This design was run with modified .lib files in place of the original ASAP7 PDK's. Gate delays, capacitances and power were changed (see the excerpt below), so these are not the results of the original ASAP7. The PDK's .lef, .gds and wire RC files are unchanged.

### src/rtl/fir_pkg.sv
// Shared FIR constants and fixed-point helpers.
// Holds the FIR output width and the sat_round model function.
package fir_pkg;

  localparam int DATA_WIDTH  = 18;
  localparam int COEFF_WIDTH = 18;
  localparam int N_TAPS      = 4;

  function automatic int fir_out_width(
    input int dw,
    input int cw,
    input int nt
  );
    return dw + cw + $clog2(nt);
  endfunction

  localparam int FIR_OUT_WIDTH =
    fir_out_width(DATA_WIDTH, COEFF_WIDTH, N_TAPS);

  // Round half toward +inf, shift right by frac,
  // clip to a signed ow-bit range.
  function automatic logic signed [63:0] sat_round(
    input logic signed [63:0] x,
    input int                 frac,
    input int                 ow
  );
    logic signed [63:0] r;
    logic signed [63:0] hi;
    logic signed [63:0] lo;
    r  = (x + (64'sd1 <<< (frac - 1))) >>> frac;
    hi = (64'sd1 <<< (ow - 1)) - 64'sd1;
    lo = -(64'sd1 <<< (ow - 1));
    if (r > hi) return hi;
    if (r < lo) return lo;
    return r;
  endfunction

endpackage

### src/rtl/fir_out_quantizer_if.sv
// Sample-stream bundle: FIR input strobe/data, output valid/ready/data.
// slave = quantizer side, master = producer/consumer side.
interface fir_out_quantizer_if
  import fir_pkg::*;
#(
  parameter int IN_WIDTH  = FIR_OUT_WIDTH,
  parameter int OUT_WIDTH = 18
);

  logic                        in_valid;
  logic signed [IN_WIDTH-1:0]  in_data;
  logic                        out_valid;
  logic                        out_ready;
  logic signed [OUT_WIDTH-1:0] out_data;

  modport master (
    output in_valid,
    output in_data,
    output out_ready,
    input  out_valid,
    input  out_data
  );

  modport slave (
    input  in_valid,
    input  in_data,
    input  out_ready,
    output out_valid,
    output out_data
  );

endinterface

### src/rtl/fir_out_fifo.sv
// Synchronous FIFO: push/pop/clear, full/empty/level, head on dout.
// Pointers carry one extra wrap bit; dout reads 0 while empty.
module fir_out_fifo
  import fir_pkg::*;
#(
  parameter  int W     = 18,
  parameter  int DEPTH = 4,
  localparam int AW    = $clog2(DEPTH)
) (
  input  logic         clk,
  input  logic         reset_n,
  input  logic         clear,
  input  logic         push,
  input  logic [W-1:0] din,
  input  logic         pop,
  output logic [W-1:0] dout,
  output logic         full,
  output logic         empty,
  output logic [AW:0]  level
);

  logic [W-1:0] mem_q [DEPTH];
  logic [AW:0]  wr_q;
  logic [AW:0]  wr_d;
  logic [AW:0]  rd_q;
  logic [AW:0]  rd_d;
  logic         do_push;
  logic         do_pop;

  assign level = wr_q - rd_q;
  assign empty = (level == '0);
  assign full  = (level == (AW+1)'(DEPTH));

  // A pop on full frees the slot the push needs.
  assign do_pop  = pop && !empty && !clear;
  assign do_push = push && (!full || do_pop) && !clear;

  assign dout = empty ? '0 : mem_q[rd_q[AW-1:0]];

  always_comb begin
    wr_d = wr_q;
    rd_d = rd_q;
    if (do_push) wr_d = wr_q + (AW+1)'(1);
    if (do_pop)  rd_d = rd_q + (AW+1)'(1);
    if (clear) begin
      wr_d = '0;
      rd_d = '0;
    end
  end

  always_ff @(posedge clk or negedge reset_n) begin
    if (!reset_n) begin
      wr_q <= '0;
      rd_q <= '0;
    end else begin
      wr_q <= wr_d;
      rd_q <= rd_d;
    end
  end

  always_ff @(posedge clk) begin
    if (do_push) mem_q[wr_q[AW-1:0]] <= din;
  end

endmodule

### src/rtl/fir_out_quantizer.sv
// FIR output quantizer: decimate, round, saturate, buffer, valid/ready.
// Optional FIR_OUT_SAT_CNT_EN enables the saturated-sample counter.
module fir_out_quantizer
  import fir_pkg::*;
#(
  parameter  int IN_WIDTH   = FIR_OUT_WIDTH,
  parameter  int OUT_WIDTH  = 18,
  parameter  int FRAC_SHIFT = 17,
  parameter  int DECIM_MAX  = 16,
  parameter  int FIFO_DEPTH = 4,
  localparam int PW         = $clog2(DECIM_MAX + 1),
  localparam int LW         = $clog2(FIFO_DEPTH + 1)
) (
  input  logic                  clk,
  input  logic                  reset_n,
  input  logic                  clear,
  input  logic [PW-1:0]         decim_ratio,
  fir_out_quantizer_if.slave    bus,
  output logic [LW-1:0]         fifo_level,
  output logic                  overflow,
  output logic [15:0]           sat_count
);

  localparam int RW = IN_WIDTH + 1 - FRAC_SHIFT;

  localparam logic signed [IN_WIDTH:0] HALF =
    (IN_WIDTH+1)'(1) << (FRAC_SHIFT - 1);

  localparam logic signed [RW-1:0] SAT_HI =
    RW'((64'sd1 <<< (OUT_WIDTH - 1)) - 64'sd1);

  localparam logic signed [RW-1:0] SAT_LO =
    RW'(-(64'sd1 <<< (OUT_WIDTH - 1)));

  logic [PW-1:0]            phase_q;
  logic [PW-1:0]            phase_d;
  logic [PW-1:0]            ratio_q;
  logic [PW-1:0]            ratio_d;
  logic [PW-1:0]            ratio_in;
  logic [PW-1:0]            period;
  logic                     keep;
  logic signed [IN_WIDTH:0] a_sum;
  logic                     a_valid_q;
  logic                     a_valid_d;
  logic signed [RW-1:0]     a_data_q;
  logic signed [RW-1:0]     a_data_d;
  logic                     b_clip_hi;
  logic                     b_clip_lo;
  logic [OUT_WIDTH-1:0]     b_data;
  logic                     overflow_q;
  logic                     overflow_d;
  logic                     fifo_full;
  logic                     fifo_empty;
  logic                     pop;
  logic                     drop;

  assign ratio_in =
    (decim_ratio == '0)             ? PW'(1) :
    (decim_ratio > PW'(DECIM_MAX))  ? PW'(DECIM_MAX) :
                                      decim_ratio;

  // One extra bit so adding the rounding half never wraps.
  assign a_sum =
    {bus.in_data[IN_WIDTH-1], bus.in_data} + HALF;

  // The period length is latched at phase 0 and held
  // until the phase wraps back.
  always_comb begin
    phase_d   = phase_q;
    ratio_d   = ratio_q;
    keep      = 1'b0;
    period    = (phase_q == '0) ? ratio_in : ratio_q;
    if (bus.in_valid) begin
      keep    = (phase_q == '0);
      ratio_d = period;
      phase_d = (phase_q == period - PW'(1)) ?
                '0 : phase_q + PW'(1);
    end
    a_valid_d = keep;
    a_data_d  = a_data_q;
    if (keep) a_data_d = RW'(a_sum >>> FRAC_SHIFT);
    overflow_d = overflow_q | drop;
    if (clear) begin
      phase_d    = '0;
      ratio_d    = PW'(1);
      a_valid_d  = 1'b0;
      overflow_d = 1'b0;
    end
  end

  assign b_clip_hi = (a_data_q > SAT_HI);
  assign b_clip_lo = (a_data_q < SAT_LO);

  always_comb begin
    b_data = OUT_WIDTH'(a_data_q);
    unique case (1'b1)
      b_clip_hi: b_data = OUT_WIDTH'(SAT_HI);
      b_clip_lo: b_data = OUT_WIDTH'(SAT_LO);
      default:   b_data = OUT_WIDTH'(a_data_q);
    endcase
  end

  assign pop  = !fifo_empty && bus.out_ready;
  assign drop = a_valid_q && fifo_full && !pop;

  always_ff @(posedge clk or negedge reset_n) begin
    if (!reset_n) begin
      phase_q    <= '0;
      ratio_q    <= PW'(1);
      a_valid_q  <= 1'b0;
      a_data_q   <= '0;
      overflow_q <= 1'b0;
    end else begin
      phase_q    <= phase_d;
      ratio_q    <= ratio_d;
      a_valid_q  <= a_valid_d;
      a_data_q   <= a_data_d;
      overflow_q <= overflow_d;
    end
  end

  fir_out_fifo #(
    .W     (OUT_WIDTH),
    .DEPTH (FIFO_DEPTH)
  ) u_fifo (
    .clk     (clk),
    .reset_n (reset_n),
    .clear   (clear),
    .push    (a_valid_q),
    .din     (b_data),
    .pop     (pop),
    .dout    (bus.out_data),
    .full    (fifo_full),
    .empty   (fifo_empty),
    .level   (fifo_level)
  );

  assign bus.out_valid = !fifo_empty;
  assign overflow      = overflow_q;

`ifdef FIR_OUT_SAT_CNT_EN
  logic [15:0] sat_cnt_q;
  logic [15:0] sat_cnt_d;
  logic        b_clip;

  assign b_clip = b_clip_hi | b_clip_lo;

  // Dropped samples still count: clipping happens before the FIFO.
  always_comb begin
    sat_cnt_d = sat_cnt_q;
    if (a_valid_q && b_clip && sat_cnt_q != 16'hFFFF)
      sat_cnt_d = sat_cnt_q + 16'd1;
    if (clear) sat_cnt_d = '0;
  end

  always_ff @(posedge clk or negedge reset_n) begin
    if (!reset_n) sat_cnt_q <= '0;
    else          sat_cnt_q <= sat_cnt_d;
  end

  assign sat_count = sat_cnt_q;
`else
  assign sat_count = '0;
`endif

endmodule

### src/flat_wrapper.sv
// flat-port wrapper written by rule: the top's interface ports become plain ports
module fir_out_quantizer_flat import fir_pkg::*;
#(
  parameter  int IN_WIDTH   = FIR_OUT_WIDTH,
  parameter  int OUT_WIDTH  = 18,
  parameter  int FRAC_SHIFT = 17,
  parameter  int DECIM_MAX  = 16,
  parameter  int FIFO_DEPTH = 4,
  localparam int PW         = $clog2(DECIM_MAX + 1),
  localparam int LW         = $clog2(FIFO_DEPTH + 1)
)
  (clk, reset_n, clear, decim_ratio, fifo_level, overflow, sat_count, bus_in_valid, bus_in_data, bus_out_ready, bus_out_valid, bus_out_data);
  fir_out_quantizer_if #(.IN_WIDTH(IN_WIDTH), .OUT_WIDTH(OUT_WIDTH)) bus_i ();
  input  logic clk;
  input  logic reset_n;
  input  logic clear;
  input  logic [PW-1:0] decim_ratio;
  output logic [LW-1:0] fifo_level;
  output logic overflow;
  output logic [15:0] sat_count;
  input wire logic [$bits(bus_i.in_valid)-1:0] bus_in_valid;
  input wire logic [$bits(bus_i.in_data)-1:0] bus_in_data;
  input wire logic [$bits(bus_i.out_ready)-1:0] bus_out_ready;
  output wire logic [$bits(bus_i.out_valid)-1:0] bus_out_valid;
  output wire logic [$bits(bus_i.out_data)-1:0] bus_out_data;
  assign bus_i.in_valid = bus_in_valid;
  assign bus_i.in_data = bus_in_data;
  assign bus_i.out_ready = bus_out_ready;
  assign bus_out_valid = bus_i.out_valid;
  assign bus_out_data = bus_i.out_data;
  fir_out_quantizer #(.IN_WIDTH(IN_WIDTH), .OUT_WIDTH(OUT_WIDTH), .FRAC_SHIFT(FRAC_SHIFT), .DECIM_MAX(DECIM_MAX), .FIFO_DEPTH(FIFO_DEPTH)) u_core (.clk(clk), .reset_n(reset_n), .clear(clear), .decim_ratio(decim_ratio), .bus(bus_i), .fifo_level(fifo_level), .overflow(overflow), .sat_count(sat_count));
endmodule
### config.mk
export PLATFORM = asap7
export DESIGN_NAME = fir_out_quantizer_flat
export DESIGN_NICKNAME = d
export VERILOG_FILES = /design/src/rtl/fir_pkg.sv /design/src/rtl/fir_out_quantizer_if.sv /design/src/rtl/fir_out_fifo.sv /design/src/rtl/fir_out_quantizer.sv /design/src/flat_wrapper.sv
export SDC_FILE = /design/constraint.sdc
export NUM_CORES = 1
export LEC_CHECK = 0
export BUFFER_PORTS_ARGS = -buffer_cell BUFx2_ASAP7_75t_R
export CAP_MARGIN = 20
export CORE_MARGIN = 1
export CORE_UTILIZATION = 30
export CORNER = TC
export CTS_BUF_LIST = BUFx8_ASAP7_75t_R BUFx16f_ASAP7_75t_R
export CTS_CLUSTER_SIZE = 14
export DETAILED_ROUTE_END_ITERATION = 6
export GPL_TIMING_DRIVEN = 0
export PLACE_DENSITY_LB_ADDON = 0.08
export SLEW_MARGIN = 20
export SYNTH_ARGS = -nofsm -noshare
export SYNTH_HDL_FRONTEND = slang
export SYNTH_SLANG_ARGS = --single-unit
export TC_NLDM_LIB_FILES = /design/modified/asap7sc7p5t_AO_RVT_TT_nldm_211120.lib /design/modified/asap7sc7p5t_INVBUF_RVT_TT_nldm_220122.lib /design/modified/asap7sc7p5t_OA_RVT_TT_nldm_211120.lib /design/modified/asap7sc7p5t_SIMPLE_RVT_TT_nldm_211120.lib /design/modified/asap7sc7p5t_SEQ_RVT_TT_nldm_220123.lib
### constraint.sdc
# times in ps, capacitances in fF
create_clock -name clk -period 810 [get_ports clk]
set_clock_uncertainty 5 [all_clocks]
set_input_delay 162 -clock clk [delete_from_list [all_inputs] [get_ports clk]]
set_output_delay 162 -clock clk [all_outputs]
set_load 1 [all_outputs]
### asap7_excerpts/config.mk
# From asap7/config.mk (excerpt)
# A value set with ?= is a default, which the design's own settings replace.
export DONT_USE_CELLS          = *x1p*_ASAP7* *xp*_ASAP7*
export DONT_USE_CELLS          += SDF* ICG*
export IO_PLACER_H             ?= M4
export IO_PLACER_V             ?= M5
export MIN_ROUTING_LAYER       ?= M2
export MIN_CLK_ROUTING_LAYER   ?= M4
export MAX_ROUTING_LAYER       ?= M7
### asap7_excerpts/tech.lef
# From asap7/lef/asap7_tech_1x_201209.lef (excerpt)
LAYER M1
  TYPE ROUTING ;
  DIRECTION VERTICAL ;
  PITCH 0.036 ;
  WIDTH 0.018 ;
END M1
LAYER M2
  TYPE ROUTING ;
  DIRECTION HORIZONTAL ;
  WIDTH 0.018 ;
  PITCH 0.045 0.036 ;
END M2
LAYER M3
  TYPE ROUTING ;
  DIRECTION VERTICAL ;
  PITCH 0.036 ;
  WIDTH 0.018 ;
END M3
LAYER M4
  TYPE ROUTING ;
  DIRECTION HORIZONTAL ;
  PITCH 0.048 ;
  WIDTH 0.024 ;
END M4
LAYER M5
  TYPE ROUTING ;
  DIRECTION VERTICAL ;
  PITCH 0.048 ;
  WIDTH 0.024 ;
END M5
LAYER M6
  TYPE ROUTING ;
  DIRECTION HORIZONTAL ;
  PITCH 0.064 ;
  WIDTH 0.032 ;
END M6
LAYER M7
  TYPE ROUTING ;
  DIRECTION VERTICAL ;
  PITCH 0.064 ;
  WIDTH 0.032 ;
  TYPE ROUTING ;
  DIRECTION VERTICAL ;
END M7
# From asap7/lef/asap7sc7p5t_28_R_1x_220121a.lef (excerpt)
SITE asap7sc7p5t
  CLASS CORE ;
  SIZE 0.054 BY 0.270 ;
END asap7sc7p5t
### asap7_excerpts/setRC.tcl
# From asap7/setRC.tcl (excerpt)
# Resistance in kohm and capacitance in fF, per um of wire. Final timing uses extracted values instead.
set_layer_rc -layer M2 -resistance 4.62311E-02 -capacitance 1.84542E-01
set_layer_rc -layer M3 -resistance 3.63251E-02 -capacitance 1.53955E-01
set_layer_rc -layer M4 -resistance 2.03083E-02 -capacitance 1.89434E-01
set_layer_rc -layer M5 -resistance 1.93005E-02 -capacitance 1.71593E-01
set_layer_rc -layer M6 -resistance 1.18619E-02 -capacitance 1.76146E-01
set_layer_rc -layer M7 -resistance 1.25311E-02 -capacitance 1.47030E-01
set_wire_rc -signal -resistance 3.23151E-02 -capacitance 1.73323E-01
set_wire_rc -clock -resistance 5.13971E-02 -capacitance 1.44549E-01
### asap7_excerpts/modified/cells.lib
/* Modified .lib (not the original ASAP7 values) */
/* Excerpt of the modified library that the flow read. It holds, for a selection of cell families,
   the type with the most total area after synthesis of the first run. Some cells of the worst setup
   path after synthesis of the first run are included. Delay tables are given for some arcs of that
   path, cut to the rows and columns near its slews and loads. Of an arc's conditions, only those
   that set its delay on the path are kept. Further tables are examples, with their first few index
   points only. Units and nominal conditions, the same in each file, are given once. Other cells,
   attributes and tables are omitted. */
/* /design/modified/asap7sc7p5t_AO_RVT_TT_nldm_211120.lib (modified) */
library (asap7sc7p5t_AO_RVT_TT_nldm_211120) {
  delay_model : table_lookup;
  capacitive_load_unit (1,ff);
  leakage_power_unit : "1pW";
  time_unit : "1ps";
  voltage_unit : "1V";
  input_threshold_pct_fall : 50;
  input_threshold_pct_rise : 50;
  nom_voltage : 0.7;
  output_threshold_pct_fall : 50;
  output_threshold_pct_rise : 50;
  slew_lower_threshold_pct_fall : 10;
  slew_lower_threshold_pct_rise : 10;
  slew_upper_threshold_pct_fall : 90;
  slew_upper_threshold_pct_rise : 90;
  lu_table_template (delay_template_7x7_x1) {
    variable_1 : input_net_transition;
    variable_2 : total_output_net_capacitance;
  }
  cell (AO21x1_ASAP7_75t_R) {
    area : 0.08748;
    leakage_power () {
      value : 234.173;
    }
    pin (Y) {
      direction : output;
      function : "(A1 * A2) + (B)";
      timing () {
        related_pin : "A1";
        timing_sense : positive_unate;
        timing_type : combinational;
        cell_rise (delay_template_7x7_x1) {
          index_1 ("5, 10");
          index_2 ("0.72, 1.44");
          values ( \
            "19.1845, 22.9499", \
            "20.4592, 24.2228" \
          );
        }
      }
    }
    pin (A1) {
      direction : input;
      capacitance : 0.633868;
    }
    pin (A2) {
      direction : input;
      capacitance : 0.649823;
    }
    pin (B) {
      direction : input;
      capacitance : 0.65064;
    }
  }
}
/* /design/modified/asap7sc7p5t_INVBUF_RVT_TT_nldm_220122.lib (modified) */
library (asap7sc7p5t_INVBUF_RVT_TT_nldm_211120) {
  lu_table_template (delay_template_7x7_x1) {
    variable_1 : input_net_transition;
    variable_2 : total_output_net_capacitance;
  }
  cell (BUFx2_ASAP7_75t_R) {
    area : 0.0729;
    leakage_power () {
      value : 124.148;
    }
    pin (Y) {
      direction : output;
      function : "A";
      timing () {
        related_pin : "A";
        timing_sense : positive_unate;
        timing_type : combinational;
        cell_rise (delay_template_7x7_x1) {
          index_1 ("20, 40");
          index_2 ("2.88, 5.76, 11.52");
          values ( \
            "22.7083, 28.0662, 38.3055", \
            "27.6256, 33.0394, 43.3224" \
          );
        }
      }
    }
    pin (A) {
      direction : input;
      capacitance : 0.641135;
    }
  }
  cell (INVx1_ASAP7_75t_R) {
    area : 0.04374;
    leakage_power () {
      value : 67.5296;
    }
    pin (Y) {
      direction : output;
      function : "!A";
      timing () {
        related_pin : "A";
        timing_sense : negative_unate;
        timing_type : combinational;
        cell_rise (delay_template_7x7_x1) {
          index_1 ("5, 10, 20");
          index_2 ("1.44, 2.88");
          values ( \
            "11.4158, 18.0676", \
            "13.4744, 20.083", \
            "17.7116, 24.5509" \
          );
        }
      }
    }
    pin (A) {
      direction : input;
      capacitance : 0.588932;
    }
  }
}
/* /design/modified/asap7sc7p5t_OA_RVT_TT_nldm_211120.lib (modified) */
library (asap7sc7p5t_OA_RVT_TT_nldm_211120) {
  lu_table_template (delay_template_7x7_x1) {
    variable_1 : input_net_transition;
    variable_2 : total_output_net_capacitance;
  }
  power_lut_template (power_template_7x7_x1) {
    variable_1 : input_transition_time;
    variable_2 : total_output_net_capacitance;
  }
  cell (OA21x2_ASAP7_75t_R) {
    area : 0.10206;
    leakage_power () {
      value : 295.185;
    }
    pin (Y) {
      direction : output;
      function : "(A1 * B) + (A2 * B)";
      timing () {
        related_pin : "B";
        timing_sense : positive_unate;
        timing_type : combinational;
        when : "(A1 * !A2)";
        cell_fall (delay_template_7x7_x1) {
          index_1 ("10, 20, 40, 80");
          index_2 ("1.44, 2.88, 5.76");
          values ( \
            "15.3423, 17.7899, 22.0151", \
            "18.2921, 20.7398, 24.9815", \
            "23.2835, 25.8242, 30.141", \
            "30.1669, 32.9013, 37.3955" \
          );
        }
      }
      internal_power () {
        related_pin : "B";
        when : "(!A1 * A2)";
        rise_power (power_template_7x7_x1) {
          index_1 ("5, 10");
          index_2 ("1.44, 2.88, 5.76");
          values ( \
            "0.269462, 0.282484, 0.295695", \
            "0.263718, 0.276347, 0.289896" \
          );
        }
      }
    }
    pin (A1) {
      direction : input;
      capacitance : 0.538043;
    }
    pin (A2) {
      direction : input;
      capacitance : 0.567344;
    }
    pin (B) {
      direction : input;
      capacitance : 0.555474;
    }
  }
}
/* /design/modified/asap7sc7p5t_SIMPLE_RVT_TT_nldm_211120.lib (modified) */
library (asap7sc7p5t_SIMPLE_RVT_TT_nldm_211120) {
  lu_table_template (delay_template_7x7_x1) {
    variable_1 : input_net_transition;
    variable_2 : total_output_net_capacitance;
  }
  power_lut_template (power_template_7x7_x1) {
    variable_1 : input_transition_time;
    variable_2 : total_output_net_capacitance;
  }
  cell (AND2x2_ASAP7_75t_R) {
    area : 0.08748;
    pin (Y) {
      direction : output;
      function : "(A * B)";
      timing () {
        related_pin : "B";
        timing_sense : positive_unate;
        timing_type : combinational;
        cell_rise (delay_template_7x7_x1) {
          index_1 ("10, 20, 40, 80");
          index_2 ("1.44, 2.88");
          values ( \
            "14.0981, 16.5138", \
            "16.1404, 18.5382", \
            "19.5544, 22.0108", \
            "24.07, 26.5531" \
          );
        }
      }
    }
    pin (A) {
      direction : input;
      capacitance : 0.68149;
    }
    pin (B) {
      direction : input;
      capacitance : 0.742114;
    }
  }
  cell (AND3x1_ASAP7_75t_R) {
    area : 0.08748;
    leakage_power () {
      value : 122.927;
    }
    pin (Y) {
      direction : output;
      function : "(A * B * C)";
    }
    pin (A) {
      direction : input;
      capacitance : 0.831555;
    }
    pin (B) {
      direction : input;
      capacitance : 0.779751;
    }
    pin (C) {
      direction : input;
      capacitance : 0.778729;
    }
  }
  cell (FAx1_ASAP7_75t_R) {
    area : 0.20412;
    leakage_power () {
      value : 248.261;
    }
    pin (CON) {
      direction : output;
      function : "(!A * !B) + (!A * !CI) + (!B * !CI)";
      timing () {
        related_pin : "CI";
        timing_sense : negative_unate;
        timing_type : combinational;
        when : "(A * !B)";
        cell_fall (delay_template_7x7_x1) {
          index_1 ("5, 10");
          index_2 ("0.72, 1.44");
          values ( \
            "9.31682, 12.1379", \
            "10.4155, 13.2447" \
          );
        }
      }
    }
    pin (SN) {
      direction : output;
      function : "(A * B * !CI) + (A * !B * CI) + (!A * B * CI) + (!A * !B * !CI)";
    }
    pin (A) {
      direction : input;
      capacitance : 2.06446;
    }
    pin (B) {
      direction : input;
      capacitance : 2.25628;
    }
    pin (CI) {
      direction : input;
      capacitance : 1.68874;
    }
  }
  cell (NAND2x1_ASAP7_75t_R) {
    area : 0.08748;
    leakage_power () {
      value : 166.049;
    }
    pin (Y) {
      direction : output;
      function : "(!A) + (!B)";
      timing () {
        related_pin : "A";
        timing_sense : negative_unate;
        timing_type : combinational;
        cell_rise (delay_template_7x7_x1) {
          index_1 ("5, 10, 20");
          index_2 ("0.72, 1.44, 2.88");
          values ( \
            "7.05643, 9.07208, 13.0035", \
            "8.2229, 10.3047, 14.223", \
            "10.7105, 12.7531, 16.7199" \
          );
        }
      }
      internal_power () {
        related_pin : "B";
        rise_power (power_template_7x7_x1) {
          index_1 ("5, 10");
          index_2 ("0.72, 1.44");
          values ( \
            "0.265636, 0.276203", \
            "0.255186, 0.263465" \
          );
        }
      }
    }
    pin (A) {
      direction : input;
      capacitance : 0.970379;
    }
    pin (B) {
      direction : input;
      capacitance : 0.970524;
    }
  }
  cell (NOR2x1_ASAP7_75t_R) {
    area : 0.08748;
    leakage_power () {
      value : 91.0897;
    }
    pin (Y) {
      direction : output;
      function : "(!A * !B)";
      timing () {
        related_pin : "A";
        timing_sense : negative_unate;
        timing_type : combinational;
        cell_rise (delay_template_7x7_x1) {
          index_1 ("5, 10, 20");
          index_2 ("0.72, 1.44, 2.88");
          values ( \
            "9.68598, 12.614, 18.3823", \
            "11.2552, 14.2064, 20.0046", \
            "13.7466, 17.0305, 22.8599" \
          );
        }
      }
    }
    pin (A) {
      direction : input;
      capacitance : 1.27173;
    }
    pin (B) {
      direction : input;
      capacitance : 1.29182;
    }
  }
  cell (OR2x2_ASAP7_75t_R) {
    area : 0.08748;
    leakage_power () {
      value : 285.353;
    }
    pin (Y) {
      direction : output;
      function : "(A) + (B)";
      timing () {
        related_pin : "A";
        timing_sense : positive_unate;
        timing_type : combinational;
        cell_fall (delay_template_7x7_x1) {
          index_1 ("20, 40");
          index_2 ("1.44, 2.88");
          values ( \
            "26.724, 30.0811", \
            "31.2786, 34.664" \
          );
        }
      }
    }
    pin (A) {
      direction : input;
      capacitance : 0.521919;
    }
    pin (B) {
      direction : input;
      capacitance : 0.536387;
    }
  }
  cell (TIEHIx1_ASAP7_75t_R) {
    area : 0.04374;
    leakage_power () {
      value : 1.28894;
    }
    pin (H) {
      direction : output;
      function : "1";
    }
  }
  cell (XNOR2x2_ASAP7_75t_R) {
    area : 0.16038;
    pin (Y) {
      direction : output;
      function : "(A * B) + (!A * !B)";
      timing () {
        related_pin : "B";
        timing_sense : negative_unate;
        timing_type : combinational;
        when : "!A";
        cell_fall (delay_template_7x7_x1) {
          index_1 ("5, 10, 20");
          index_2 ("1.44, 2.88, 5.76");
          values ( \
            "39.9315, 44.207, 51.1584", \
            "41.6673, 45.9033, 52.8608", \
            "44.7387, 49.0031, 55.9514" \
          );
        }
      }
    }
    pin (A) {
      direction : input;
      capacitance : 1.29363;
    }
    pin (B) {
      direction : input;
      capacitance : 1.25066;
    }
  }
  cell (XOR2x2_ASAP7_75t_R) {
    area : 0.16038;
    leakage_power () {
      value : 421.159;
    }
    pin (Y) {
      direction : output;
      function : "(A * !B) + (!A * B)";
    }
    pin (A) {
      direction : input;
      capacitance : 1.22471;
    }
    pin (B) {
      direction : input;
      capacitance : 1.2928;
    }
  }
}
/* /design/modified/asap7sc7p5t_SEQ_RVT_TT_nldm_220123.lib (modified) */
library (asap7sc7p5t_SEQ_RVT_TT_nldm_220123) {
  lu_table_template (delay_template_7x7) {
    variable_1 : input_net_transition;
    variable_2 : total_output_net_capacitance;
  }
  power_lut_template (passive_power_template_7x1) {
    variable_1 : input_transition_time;
  }
  cell (DFFASRHQNx1_ASAP7_75t_R) {
    area : 0.37908;
    pin (QN) {
      direction : output;
      function : "IQN";
      timing () {
        related_pin : "CLK";
        timing_sense : non_unate;
        timing_type : rising_edge;
        cell_fall (delay_template_7x7) {
          index_1 ("5, 10");
          index_2 ("0.72, 1.44, 2.88");
          values ( \
            "43.4225, 48.2504, 55.7894", \
            "44.8431, 49.6821, 57.2247" \
          );
        }
      }
    }
    pin (CLK) {
      direction : input;
      capacitance : 0.430496;
    }
    pin (D) {
      direction : input;
      capacitance : 0.522361;
    }
    pin (RESETN) {
      direction : input;
      capacitance : 0.688005;
    }
    pin (SETN) {
      direction : input;
      capacitance : 1.00389;
    }
    ff (IQN,IQNN) {
      clear : "!SETN";
      clocked_on : "CLK";
      next_state : "!D";
      preset : "!RESETN";
    }
  }
  cell (DFFHQNx1_ASAP7_75t_R) {
    area : 0.2916;
    leakage_power () {
      value : 427.311;
    }
    pin (QN) {
      direction : output;
      function : "IQN";
    }
    pin (CLK) {
      direction : input;
      capacitance : 0.441504;
      internal_power () {
        when : "(!D * !QN)";
        fall_power (passive_power_template_7x1) {
          index_1 ("5, 10, 20");
          values ( \
            "0.74025, 0.735822, 0.728213" \
          );
        }
      }
    }
    pin (D) {
      direction : input;
      capacitance : 0.519704;
    }
    ff (IQN,IQNN) {
      clocked_on : "CLK";
      next_state : "!D";
    }
  }
}
Results with the modified .lib:
Use of the excerpt's cells after synthesis of the first run
Instances and area: DFFHQNx1 (number 72, area 20.995 sq um); DFFASRHQNx1 (number 40, area 15.163 sq um); NAND2x1 (number 99, area 8.661 sq um); OA21x2 (number 83, area 8.471 sq um); AO21x1 (number 47, area 4.112 sq um); NOR2x1 (number 40, area 3.499 sq um); BUFx2 (number 43, area 3.135 sq um); INVx1 (number 57, area 2.493 sq um); XOR2x2 (number 15, area 2.406 sq um); XNOR2x2 (number 13, area 2.085 sq um); AND3x1 (number 17, area 1.487 sq um); AND2x2 (number 13, area 1.137 sq um); OR2x2 (number 7, area 0.612 sq um); FAx1 (number 1, area 0.204 sq um); TIEHIx1 (number 1, area 0.044 sq um); types not in the excerpt (23) (number 124, area 15.688 sq um); total (number 672, area 90.192 sq um).

Cell delays on the worst setup path before layout of the first run
OpenSTA, ideal clock, no wires.

Kind: flip-flop to output port. Launch clock arrival: 0.0 ps.

Arcs: DFFASRHQNx1 (arc CLK -> QN, transitions rise -> fall, slew at the input 0.0 ps, fanout 2, load 1.75 fF, cell delay 48.5 ps); BUFx2 (arc A -> Y, transitions fall -> fall, slew at the input 24.9 ps, fanout 10, load 4.30 fF, cell delay 27.6 ps); INVx1 (arc A -> Y, transitions fall -> rise, slew at the input 17.1 ps, fanout 3, load 2.11 fF, cell delay 19.6 ps); BUFx2 (arc A -> Y, transitions rise -> rise, slew at the input 26.1 ps, fanout 10, load 5.17 fF, cell delay 28.5 ps); AND2x2 (arc B -> Y, transitions rise -> rise, slew at the input 23.7 ps, fanout 1, load 1.69 fF, cell delay 17.2 ps); FAx1 (arc CI -> CON, transitions rise -> fall, slew at the input 9.3 ps, fanout 1, load 1.28 fF, cell delay 12.5 ps); XOR2x2 (arc B -> Y, transitions fall -> rise, slew at the input 23.9 ps, fanout 1, load 1.25 fF, cell delay 44.9 ps); XNOR2x2 (arc B -> Y, transitions rise -> fall, slew at the input 14.3 ps, fanout 5, load 3.85 fF, cell delay 49.6 ps); OR2x2 (arc A -> Y, transitions fall -> fall, slew at the input 23.6 ps, fanout 3, load 2.04 fF, cell delay 28.9 ps); BUFx2 (arc A -> Y, transitions fall -> fall, slew at the input 13.1 ps, fanout 10, load 6.03 fF, cell delay 26.7 ps); OA21x2 (arc B -> Y, transitions fall -> fall, slew at the input 21.8 ps, fanout 1, load 1.00 fF, cell delay 18.0 ps).

Arrival: 322.0 ps. Required time: 643.0 ps. Path slack: 321.0 ps.

Results with the modified .lib:
==> results of run 1 <==
==> per-stage QoR <==
stage / power (mW) / instance area (um2)
2_1_floorplan: 0.677 / 92.6
3_3_place_gp: 0.752 / 100
3_5_place_dp: 0.754 / 100
4_1_cts: 0.871 / 103
5_1_grt: 0.894 / 103
6_report: 0.864 / 103
==> where the power goes <==
part	total (mW)	leakage, nW	switching [mW]	internal (mW)
logic	0.401	83.1	0.148	0.253
registers	0.341	42.3	0.0412	0.300
clock network	0.122	3.62	0.0644	0.0574
total	0.864	129	0.253	0.611
==> logic make-up (layout without fill, tap and decap cells) <==
logic type / after synthesis / in the layout
AOI/OAI and AO/OA: 220 / 220
adders and majority gates: 1 / 1
buffers and inverters: 114 / 182
and+or+nand+nor: 195 / 195
xor gates and xnor gates: 28 / 28
DFF: 112 / 112
other: 2 / 56
==> metal layers <==
| layer | routed length (um) | vias up |
|---|---|---|
| M1 | - | 2416 |
| M2 | 884 | 3361 |
| M3 | 931 | 208 |
| M4 | 98 | 40 |
| M5 | 46 | 0 |
| M6 | 0 | 0 |
| M7 | 0 | - |
==> Yosys cell counts (2+ instances only) <==
library cell,number,area [um2]
AND2x2,13,1.14
AOI21x1,30,3.50
NOR2x1,40,3.50
OAI22x1,2,0.292
DFFASRHQNx1,40,15.2
OR4x1,4,0.408
AO221x1,4,0.583
AO21x1,47,4.11
BUFx2,43,3.13
BUFx12f,3,0.787
AND5x1,5,0.583
AO32x1,2,0.233
OA21x2,83,8.47
BUFx4f,2,0.233
DFFHQNx1,72,21.0
NAND3x1,2,0.321
XNOR2x2,13,2.08
OA211x2,40,4.67
BUFx3,4,0.350
OAI21x1,2,0.233
AND4x1,2,0.204
NAND2x1,99,8.66
INVx1,57,2.49
OA31x2,5,1.09
OR3x1,5,0.437
OR2x2,7,0.612
BUFx6f,5,0.729
XOR2x2,15,2.41
AND3x1,17,1.49
==> worst min-delay path by stage <==
stage	cells past startpoint	slack (ps)	from	to
CTS	1	43	u_core.ratio_q[2]$_DFFE_PN0P_	u_core.ratio_q[2]$_DFFE_PN0P_
global placement	1	44	u_core.ratio_q[2]$_DFFE_PN0P_	u_core.ratio_q[2]$_DFFE_PN0P_
detailed placement	1	43	u_core.ratio_q[2]$_DFFE_PN0P_	u_core.ratio_q[2]$_DFFE_PN0P_
finish	1	43	u_core.ratio_q[2]$_DFFE_PN0P_	u_core.ratio_q[2]$_DFFE_PN0P_
global route	1	44	u_core.ratio_q[2]$_DFFE_PN0P_	u_core.ratio_q[2]$_DFFE_PN0P_
floorplan	1	40	u_core.ratio_q[2]$_DFFE_PN0P_	u_core.ratio_q[2]$_DFFE_PN0P_
==> worst max-delay path, stage by stage, from the launching register on <==
cell and delay (ps):
DFFASRHQNx1 54, BUFx2 32, INVx1 25, BUFx2 33
AND2x2 19, FAx1 13, XOR2x2 45, XNOR2x2 50
OR2x2 30, BUFx2 29, OA21x2 22, BUFx2 17
==> flip-flops by register name, indices dropped and copies added (netlist names) <==
name                 cells
u_core.a_data_q         22
u_core.a_valid_q         1
u_core.phase_q           5
u_core.ratio_q           5
u_core.u_fifo.mem_q     72
u_core.u_fifo.wr_q       3
u_core.overflow          1
u_core.u_fifo.rd_q       3
==> cell type report <==
cell class                      instances  area, um2
Tap cell                              126       3.67
Clock inverter                          6       1.57
Tie cell                               56       2.45
Fill cell                            1433        191
Timing Repair Buffer                   52       3.79
Sequential cell                       112       36.2
Clock buffer                           10       1.75
Inverter                               57       2.49
Buffer                                 57       5.23
Multi-Input combinational cell        444       46.2
==> metrics.md, run 1 <==
| Metric | Value |
|---|---|
| Outcome | `finished clean` |
| M2 Track Usage GR | `16.0%` |
| Synthesized area per cell | `0.134 um2` |
| Layer with the highest usage | `M2` |
| XOR/XNOR Fraction of Synth Area | `4.98%` |
| Fmax | `1.69 GHz` |
| Crit path required time | `643 ps` |
| Worst hold slack | `43.3 ps` |
| Number of port buffers | `52` |
| Starting Density | `30.7%` |
| Setup ws final | `217 ps` |
| Crit. Startpoint | `u_core.u_fifo.rd_q[0]$_DFFE_PN0P_` |
| Area growth from synthesis to layout | `14.6%` |
| Commonest non-fill, non-tap cell in the layout | `NAND2x1` |
| Synth Register Bits | `112` |
| PD cells | `8360 nW/um2` |
| Pre-CTS setup slack | `270 ps` |
| Largest vdd supply drop | `0.00204 V` |
| CP Launch Type | `flip-flop` |
| M3 GRT Util | `12.9%` |
| Clk sink count | `112` |
| Reg2reg start | `u_core.u_fifo.rd_q[0]$_DFFE_PN0P_` |
| Global-route wire length before repair | `3050 um` |
| Critical Path AT | `426 ps` |
| CP endpoint | `bus_out_data[14]` |
| LEAKAGE | `129 nW` |
| Post_cts resized | `0` |
| Cell variety after synth | `38` |
| H-tree depth | `3` |
| DR vias | `6025` |
| R2R Setup Slk | `353 ps` |
| GRT Overall Usage | `6.58%` |
| Initial DRC Count | `102` |
| Clock Pin Slew Worst Setup and Hold Paths | `19 ps` |
| Crit path max fanout | `10` |
| HP Class | `reg -> reg` |
| I/O pins | `87` |
| Final std cells w/o fill | `920` |
| Setup CP Type | `reg -> out` |
| Final Wtd Congestion | `0.539` |
| Row count | `63` |
| Grt M4 use | `1.42%` |
| Core Area | `294 um2` |
| Synthesized area | `90.2 um2` |
| Post-Route WL | `1960 um` |
| Hold violation count in the final report | `0` |
| Simple-Gate Fraction of Synth Area | `19.4%` |
| Post-CTS Hold Buffers | `0` |
| Vias per cell | `6.55` |
| Grt total ovfl | `0` |
| Rel. slew slack | `48.5%` |
| Register area share after synthesis | `40.1%` |
| Die width | `19.3 um` |
| Reg2reg end | `u_core.u_fifo.mem_q[0][13]$_DFFE_PP_` |
| FFs w/ async S/R, synth | `35.7%` |
| Net count, final | `838` |
| Finished Core Util | `35.2%` |
| Full die area | `374 um2` |
| Post-synthesis cell count | `672` |
| Main synth FF type | `DFFHQNx1` |
| Vias in the first global route | `5808` |
| HPWL after DPL | `1470 um` |
| Final min period | `593 ps` |
| Final period utilization | `73.2%` |
| Final ANT Viol Nets | `0` |
| Adder-Cell Fraction of Synth Area | `0.226%` |
| Postcts setup bufs | `0` |
| CTS max path bufs | `2` |
| Ant diodes | `0` |
| RSZ-0062 raised after global routing | `no` |
| Dpl cells | `904` |
| Setup_tns | `0 ps` |
| Max_cap viols | `0` |
| Largest net degree at the start of global routing | `41` |
| Avg WL per Cell | `2.13 um` |
| Most frequent cells in the layout | `NAND2x1, BUFx2, OA21x2` |
| Clock Latency Late Sink | `53 ps` |
| Compound-gate portion of the synthesized area | `26.6%` |
| TritonCTS clock tree | `done` |
| Worst-Margin Slew | `165 ps` |
| Die height | `19.3 um` |
| Share of cells above drive strength 1 | `38.3%` |
| Final Max Tran Viols | `0` |
| R2R depth | `13` |
| Kind of end point of the critical path | `output pin` |
| Clock root buffer master | `BUFx8` |
| Final setup viols | `0` |
| # DRC | `0` |
| TritonCTS Buffers | `9` |
| Largest family of logic cells by synthesized area | `compound AO/OA/AOI/OAI gates` |
| Synth warnings | `1` |
| Pre-antenna DRT Iters | `4` |
No activity file was read; power rests on OpenSTA's default activity.
==> run 2: changes to the inputs <==
Settings changed: ABC_AREA set to 1.
Clock period 810 ps to 499 ps, I/O delays scaled along.
Results with the modified .lib:
==> run 2 against run 1 <==
  * Design area rose by 1.2%
  * Total power rose by 44%
  * Synthesized cell count rose by 3.4%
  * First-iteration DRC count fell by 27%
  * Clock power rose by 42%
  * Area after synthesis rose by 1.1%
  * Register-to-register slack got worse by 260 ps
  * Flip-flop and latch count did not move
  * Combinational power rose by 36%
  * Clock-buffer cell count fell by 1
  * Worst hold slack got worse by 7.3 ps
==> metrics.md, run 2 <==
| Metric | Value |
|---|---|
| Crit path max fanout | `10 (unchanged)` |
| Rel. slew slack | `46.2% (-2.3 points)` |
| Most instantiated cells after synthesis | `NAND2x1, OAI21x1, INVx1` |
| Max_cap viols | `0 (unchanged)` |
| I/O pins | `87 (unchanged)` |
| Largest vdd supply drop | `0.00245 V (+20%)` |
| H-tree depth | `3 (unchanged)` |
| Crit path required time | `394 ps (-249 ps)` |
| Synth warnings | `1 (unchanged)` |
| Main synth FF type | `DFFHQNx1` |
| Fmax | `2.09 GHz` |
| Grt total ovfl | `0 (unchanged)` |
| Most frequent cells in the layout | `NAND2x1, OAI21x1, BUFx2` |
| # DRC | `0 (unchanged)` |
| Clock root buffer master | `BUFx8` |
| Die height | `19.4 um (+0.51%)` |
| FFs w/ async S/R, synth | `35.7% (unchanged)` |
| Clk network pwr share | `13.9% (-0.2 points)` |
| Post-Route WL | `1910 um (-2.6%)` |
| Clock Latency Late Sink | `53 ps (about the same)` |
| Number of port buffers | `54 (+3.8%)` |
| Synth area leader | `DFFHQNx1` |
| Synthesized area | `91.2 um2 (+1.1%)` |
| Hold violation count in the final report | `0 (unchanged)` |
| Ant diodes | `0 (unchanged)` |
| Final ANT Viol Nets | `0 (unchanged)` |
| Final period utilization | `95.9%` |
| CP peak stage delay | `66 ps (+11 ps)` |
| Core Area | `300 um2 (+2.2%)` |
| Setup CP Type | `reg -> out` |
| Avg WL per Cell | `2.00 um (-6.1%)` |
| Cell variety after synth | `31 (-18%)` |
| Clk sink count | `112 (unchanged)` |
| DR vias | `6043 (+0.30%)` |
| Outcome | `finished clean` |
| Kind of end point of the critical path | `output pin` |
| Count leader, synth | `NAND2x1` |
| Pint | `0.849 mW (+39%)` |
| Max reg flops | `72 (unchanged)` |
| Synth Register Bits | `112 (unchanged)` |
| Pre-CTS setup slack | `-29.3 ps (-299 ps)` |
| Vias per cell | `6.33 (-3.3%)` |
| Synthesized area per cell | `0.131 um2 (-2.2%)` |
| Full die area | `378 um2 (+1.0%)` |
| Die width | `19.4 um (+0.51%)` |
| Register area share after synthesis | `39.6% (-0.45 points)` |
| Worst hold slack | `36.0 ps (-7.33 ps)` |
| Critical path cell sequence | `INVx4, AND2x2, FAx1, XOR2x2, XNOR2x2, NOR2x2, BUFx3, AO21x1, INVx1, BUFx2` |
| DRT M2 WL | `851 um (-3.7%)` |
| Final Wtd Congestion | `0.528 (-1.9%)` |
| Setup ws final | `20.2 ps (-196 ps)` |
| Starting Density | `30.4% (-0.33 points)` |
| M3 Wirelength | `925 um (-0.64%)` |
| RSZ-0062 raised after global routing | `no` |
| Slowest CP cell | `DFFASRHQNx1` |
| Final min period | `479 ps` |
| Net count, final | `870 (+3.8%)` |
| TritonCTS Buffers | `9 (unchanged)` |
| LEAKAGE | `130 nW (+0.90%)` |
| Final setup viols | `0 (unchanged)` |
| CP Launch Type | `flip-flop` |
| Final Max Tran Viols | `0 (unchanged)` |
| Setup_tns | `0 ps (unchanged)` |
| Largest net degree at the start of global routing | `41 (unchanged)` |
| Vias in the first global route | `5782 (-0.45%)` |
| GRT Overall Usage | `6.27% (-0.31 points)` |
| Combinational Power Share | `43.9% (-2.5 points)` |
| Clock Pin Slew Worst Setup and Hold Paths | `18 ps (about the same)` |
| Row count | `64 (+1.6%)` |
| Cell area after layout | `105 um2 (+1.2%)` |
| M4 WL post-DR | `91 um (-7.1%)` |
| Area growth from synthesis to layout | `14.7%` |
| PD cells | `11900 nW/um2 (+42%)` |
| CTS max path bufs | `2 (unchanged)` |
| HPWL after DPL | `1520 um (+3.7%)` |
| Post-synth top area share | `23.0% (-0.26 points)` |
| Synth area leaders | `DFFHQNx1, DFFASRHQNx1, OAI21x1, NAND2x1, AO21x1` |
| Flop pwr share | `42.2% (+2.7 points)` |
| Commonest non-fill, non-tap cell in the layout | `NAND2x1` |
| HP Class | `reg -> reg` |
| Sw Share | `31.7% (+2.3 points)` |
| Post-synthesis cell count | `695 (+3.4%)` |
| Critical Path AT | `374 ps (-52 ps)` |
| Initial DRC Count | `74 (-27%)` |
| Share of cells above drive strength 1 | `25.3% (-13 points)` |
| Switch Pwr | `0.394 mW (+55%)` |
| Worst-Margin Slew | `172 ps (+7.37 ps)` |
| Post-CTS Hold Buffers | `0 (unchanged)` |
| Global-route wire length before repair | `3010 um (-1.3%)` |
| Dpl cell area | `101 um2 (+1.2%)` |
| Pre-antenna DRT Iters | `3 (-1)` |
| TritonCTS clock tree | `done` |
==> run 2: power by group through the flow <==
stage	sequential [mW]	combinational, mW	clock [mW]
5_1_grt	0.530	0.575	0.184
3_5_place_dp	0.536	0.530	0
3_3_place_gp	0.535	0.527	0
4_1_cts	0.525	0.542	0.178
2_1_floorplan	0.529	0.425	0
6_report	0.524	0.546	0.173
==> run 2: repair_timing <==
item | 4_1_cts | 5_1_grt
pin swaps | 1 | 1
setup endpoints to repair | 18 | 18
resized for setup | 6 | 2
setup buffers | 2 | 6
endpoints found under the hold margin | 0 | 0
gates cloned | 0 | 1
==> run 2: metrics by stage <==
step	total power [mW]	utilization (%)	instances
final	1.24	34.8	954
after global routing	1.29	34.8	954
after CTS	1.25	34.6	947
after detailed placement	1.07	33.7	931
after global placement	1.06	33.7	931
after floorplan	0.954	-	749
==> run 2: path summary, 6_finish.rpt <==
| check | slack [ps] | cells after the start | endpoint | start |
|---|---|---|---|---|
| min reg2reg | 36 | 1 | u_core.u_fifo.mem_q[3][6]$_DFFE_PP_ | u_core.u_fifo.mem_q[3][6]$_DFFE_PP_ |
| min in group asynchronous | 70 | 1 | u_core.a_data_q[17]$_DFFE_PN0P_ | reset_n |
| max | 20 | 10 | bus_out_data[16] | u_core.u_fifo.rd_q[0]$_DFFE_PN0P_ |
| max reg2reg | 88 | 13 | u_core.u_fifo.mem_q[2][10]$_DFFE_PP_ | u_core.u_fifo.rd_q[0]$_DFFE_PN0P_ |
| min | 36 | 1 | u_core.u_fifo.mem_q[3][6]$_DFFE_PP_ | u_core.u_fifo.mem_q[3][6]$_DFFE_PP_ |
| max in group asynchronous | 345 | 1 | u_core.ratio_q[0]$_DFFE_PN1P_ | reset_n |
==> run 2: final cells by class <==
type / instances / area, um2
repair inverters: 1 / 0.0583
flip-flops and latches: 112 / 36.2
well taps: 128 / 3.73
tie cells: 56 / 2.45
multi-input cells: 453 / 47.3
clock buffers: 9 / 1.57
inverters: 83 / 3.73
clock inverters: 7 / 0.977
fillers: 1483 / 196
repair buffers: 62 / 4.69
plain buffers: 43 / 3.98
==> run 2: kinds of logic after synthesis <==
logic type      after synthesis  share of synthesized area, %
compound gates              229                          27.6
xor+xnor                     14                          2.46
fa+ha+maj                     1                         0.224
buf+inv                     128                          8.50
flops                       112                          39.6
other cells                   2                        0.0959
simple gates                209                          21.5
==> run 2: metal layers <==
metal / GRT usage [%] / vias up / part of all wire (%)
M7: 0 / - / 0
M6: 0 / 0 / 0
M5: 1.42 / 0 / 2.1
M4: 2.03 / 38 / 4.8
M3: 12.6 / 190 / 48
M2: 14.4 / 3347 / 45
M1: - / 2468 / -
==> run 2: worst max-delay path, delay by kind of cell (launching register included) <==
kind | cells | cell delay (ps)
XOR/XNOR | 2 | 100
buffers and inverters | 4 | 78
flip-flops | 1 | 66
AND/OR/NAND/NOR | 2 | 37
AO/OA/AOI/OAI | 1 | 25
adder cells (fa/ha/maj) | 1 | 13
==> run 3: changes to the inputs <==
Settings changed: CORE_UTILIZATION 30 to 35.
Results with the modified .lib:
==> run 3 against run 2 <==
  * Cell count decreased by 1.5%
  * Total power increased by 0.62%
  * Sequential power about the same
  * Maximum frequency decreased by 1.2%
  * Clock power increased by 12%
  * Combinational power decreased by 2%
  * Clock-buffer cell count increased by 1
  * Sequential share of layout area increased by 0.20 points
==> metrics.md, run 3 (same netlist as run 2, synthesis figures left out) <==
| Metric | Value |
|---|---|
| Filler cell count | `1324 (-11%)` |
| GRT Overall Usage | `6.94% (+0.67 points)` |
| Setup_tns | `0 ps (unchanged)` |
| Initial DRC Count | `121 (+64%)` |
| Post-Route WL | `1830 um (-4.1%)` |
| Max reg flops | `72 (unchanged)` |
| Reg2reg end | `u_core.u_fifo.mem_q[3][16]$_DFFE_PP_` |
| Clk sink count | `112 (unchanged)` |
| Setup ws final | `14.6 ps (-5.67 ps)` |
| DRT M2 WL | `792 um (-6.9%)` |
| Kind of end point of the critical path | `output pin` |
| Worst-Margin Slew | `165 ps (-7.17 ps)` |
| Row count | `59 (-7.8%)` |
| DR vias | `5930 (-1.9%)` |
| Crit path required time | `394 ps (about the same)` |
| Largest vdd supply drop | `0.00324 V (+32%)` |
| TritonCTS Buffers | `9 (unchanged)` |
| # DRC | `0 (unchanged)` |
| Clock root buffer master | `BUFx8` |
| Number of port buffers | `54 (unchanged)` |
| Final ANT Viol Nets | `0 (unchanged)` |
| Area growth from synthesis to layout | `14.1%` |
| Setup CP Type | `reg -> out` |
| Final setup viols | `0 (unchanged)` |
| Crit. Startpoint | `u_core.u_fifo.rd_q[1]$_DFFE_PN0P_` |
| CTS max path bufs | `2 (unchanged)` |
| Pre-antenna DRT Iters | `2 (-1)` |
| Clock Latency Late Sink | `53 ps (about the same)` |
| Final period utilization | `97.1% (+1.1 points)` |
| R2R Setup Slk | `96 ps (+8 ps)` |
| M4 WL post-DR | `90 um (-1.1%)` |
| Clock Pin Slew Worst Setup and Hold Paths | `20 ps (+2 ps)` |
| CP endpoint | `bus_out_data[15]` |
| Total Power | `1.25 mW (+0.62%)` |
| Largest net degree at the start of global routing | `41 (unchanged)` |
| Avg WL per Cell | `1.95 um (-2.7%)` |
| M3 Wirelength | `904 um (-2.3%)` |
| RSZ-0062 raised after global routing | `no` |
| Die width | `18.1 um (-6.7%)` |
| Core Area | `256 um2 (-15%)` |
| Outcome | `finished clean` |
| Starting Density | `35.6% (+5.2 points)` |
| Vias in the first global route | `5813 (+0.54%)` |
| Grt total ovfl | `0 (unchanged)` |
| Crit path max fanout | `13 (+3)` |
| Net count, final | `866 (-0.46%)` |
| Fmax | `2.06 GHz (-1.2%)` |
| Die height | `18.1 um (-6.7%)` |
| HPWL after DPL | `1460 um (-3.6%)` |
| Critical Path AT | `380 ps (+6 ps)` |
| Full die area | `329 um2 (-13%)` |
| Commonest non-fill, non-tap cell in the layout | `NAND2x1` |
| I/O pins | `87 (unchanged)` |
| Reg2reg start | `u_core.u_fifo.rd_q[1]$_DFFE_PN0P_` |
| Final Max Tran Viols | `0 (unchanged)` |
| Most frequent cells in the layout | `NAND2x1, OAI21x1, BUFx2` |
| Max_cap viols | `0 (unchanged)` |
| LEAKAGE | `130 nW (about the same)` |
| Global-route wire length before repair | `2910 um (-3.3%)` |
| Final min period | `484 ps (+5.67 ps)` |
| Vias per cell | `6.31 (-0.41%)` |
| Share of cells above drive strength 1 | `25.1% (-0.24 points)` |
| R2R depth | `11 (-2)` |
| H-tree depth | `3 (unchanged)` |
| PD cells | `12000 nW/um2 (+1.2%)` |
| TritonCTS clock tree | `done` |
| Hold violation count in the final report | `0 (unchanged)` |
| CP Launch Type | `flip-flop` |
| Final Wtd Congestion | `0.527 (-0.19%)` |
| Pre-CTS setup slack | `-20.3 ps (+9.01 ps)` |
| Rel. slew slack | `48.4% (+2.2 points)` |
| Ant diodes | `0 (unchanged)` |
| HP Class | `reg -> reg` |
-- run 3: cell count changes in the layout (fill, tap and decap cells not counted) --
cell,change
BUFx3,-3
BUFx16f,+1
BUFx6f,-1
CKINVDCx6p67,-1
INVx1,-1
INVx2,-1
INVx3,+1
INVx4,-1
INVx5,+1
INVx8,+1
-- run 3: worst min-delay path by stage --
stage	start	to	slack (ps)	cells after the start
finish	u_core.u_fifo.mem_q[0][17]$_DFFE_PP_	u_core.u_fifo.mem_q[0][17]$_DFFE_PP_	36	1
global route	u_core.u_fifo.mem_q[3][12]$_DFFE_PP_	u_core.u_fifo.mem_q[3][12]$_DFFE_PP_	37	1
CTS	u_core.u_fifo.mem_q[3][15]$_DFFE_PP_	u_core.u_fifo.mem_q[3][15]$_DFFE_PP_	36	1
detailed placement	u_core.u_fifo.mem_q[3][5]$_DFFE_PP_	u_core.u_fifo.mem_q[3][5]$_DFFE_PP_	36	1
global placement	u_core.u_fifo.mem_q[3][9]$_DFFE_PP_	u_core.u_fifo.mem_q[3][9]$_DFFE_PP_	36	1
floorplan	u_core.u_fifo.mem_q[3][10]$_DFFE_PP_	u_core.u_fifo.mem_q[3][10]$_DFFE_PP_	35	1
-- run 3: per-layer routing --
| layer | GRT usage [%] | vias up | share of wire (%) |
|---|---|---|---|
| M5 | 1.55 | 0 | 2.3 |
| M3 | 14.2 | 173 | 49 |
| M6 | 0 | 0 | 0 |
| M2 | 16.2 | 3254 | 43 |
| M7 | 0 | - | 0 |
| M4 | 1.86 | 43 | 4.9 |
| M1 | - | 2460 | - |
-- run 3: report_power, final --
group | switching, mW | internal [mW] | leakage (nW)
logic | 0.243 | 0.290 | 83.8
clock network | 0.0963 | 0.0972 | 3.32
registers | 0.0537 | 0.471 | 42.9
-- run 3: worst max-delay path, stage by stage, from the launching register on --
cell and delay [ps]:
DFFASRHQNx1 64, INVx3 38, FAx1 23, XOR2x2 46, XNOR2x2 53, NOR2x2 19, BUFx3 28, AO21x1 26
INVx1 11, BUFx2 18
-- run 3: timing repair --
action / in CTS / in global routing
resized for setup: 5 / 2
cloned: 0 / 1
setup buffers: 2 / 2
pin swaps: 1 / 0
setup endpoints to repair: 18 / 18
hold buffers: 0 / 0
hold endpoints to repair: 0 / 0
-- run 3: area by class of cell --
type                       instances  area [um2]  share of cell area [%]
timing repair buffer              58        4.29                    4.12
tap                              118        3.44                    3.31
clock buffer                      10        1.90                    1.82
timing repair inverter             1      0.0583                  0.0561
multi-input combinational        453        47.3                    45.4
clock inverter                     6       0.773                   0.743
inverter                          83        3.72                    3.57
sequential                       112        36.2                    34.8
tie                               56        2.45                    2.35
buffer                            43        3.98                    3.83
-- run 3: metrics by stage --
step | util (%) | instances | instance area [um2] | hold slack (ps)
finish | 40.6 | 940 | 104 | 36.2
global route | 40.6 | 940 | 104 | 37.1
CTS | 40.5 | 937 | 104 | 36.5
detailed placement | 39.4 | 921 | 101 | 36.2
global placement | 39.4 | 921 | 101 | 35.8
floorplan | - | 749 | 93.6 | 34.9
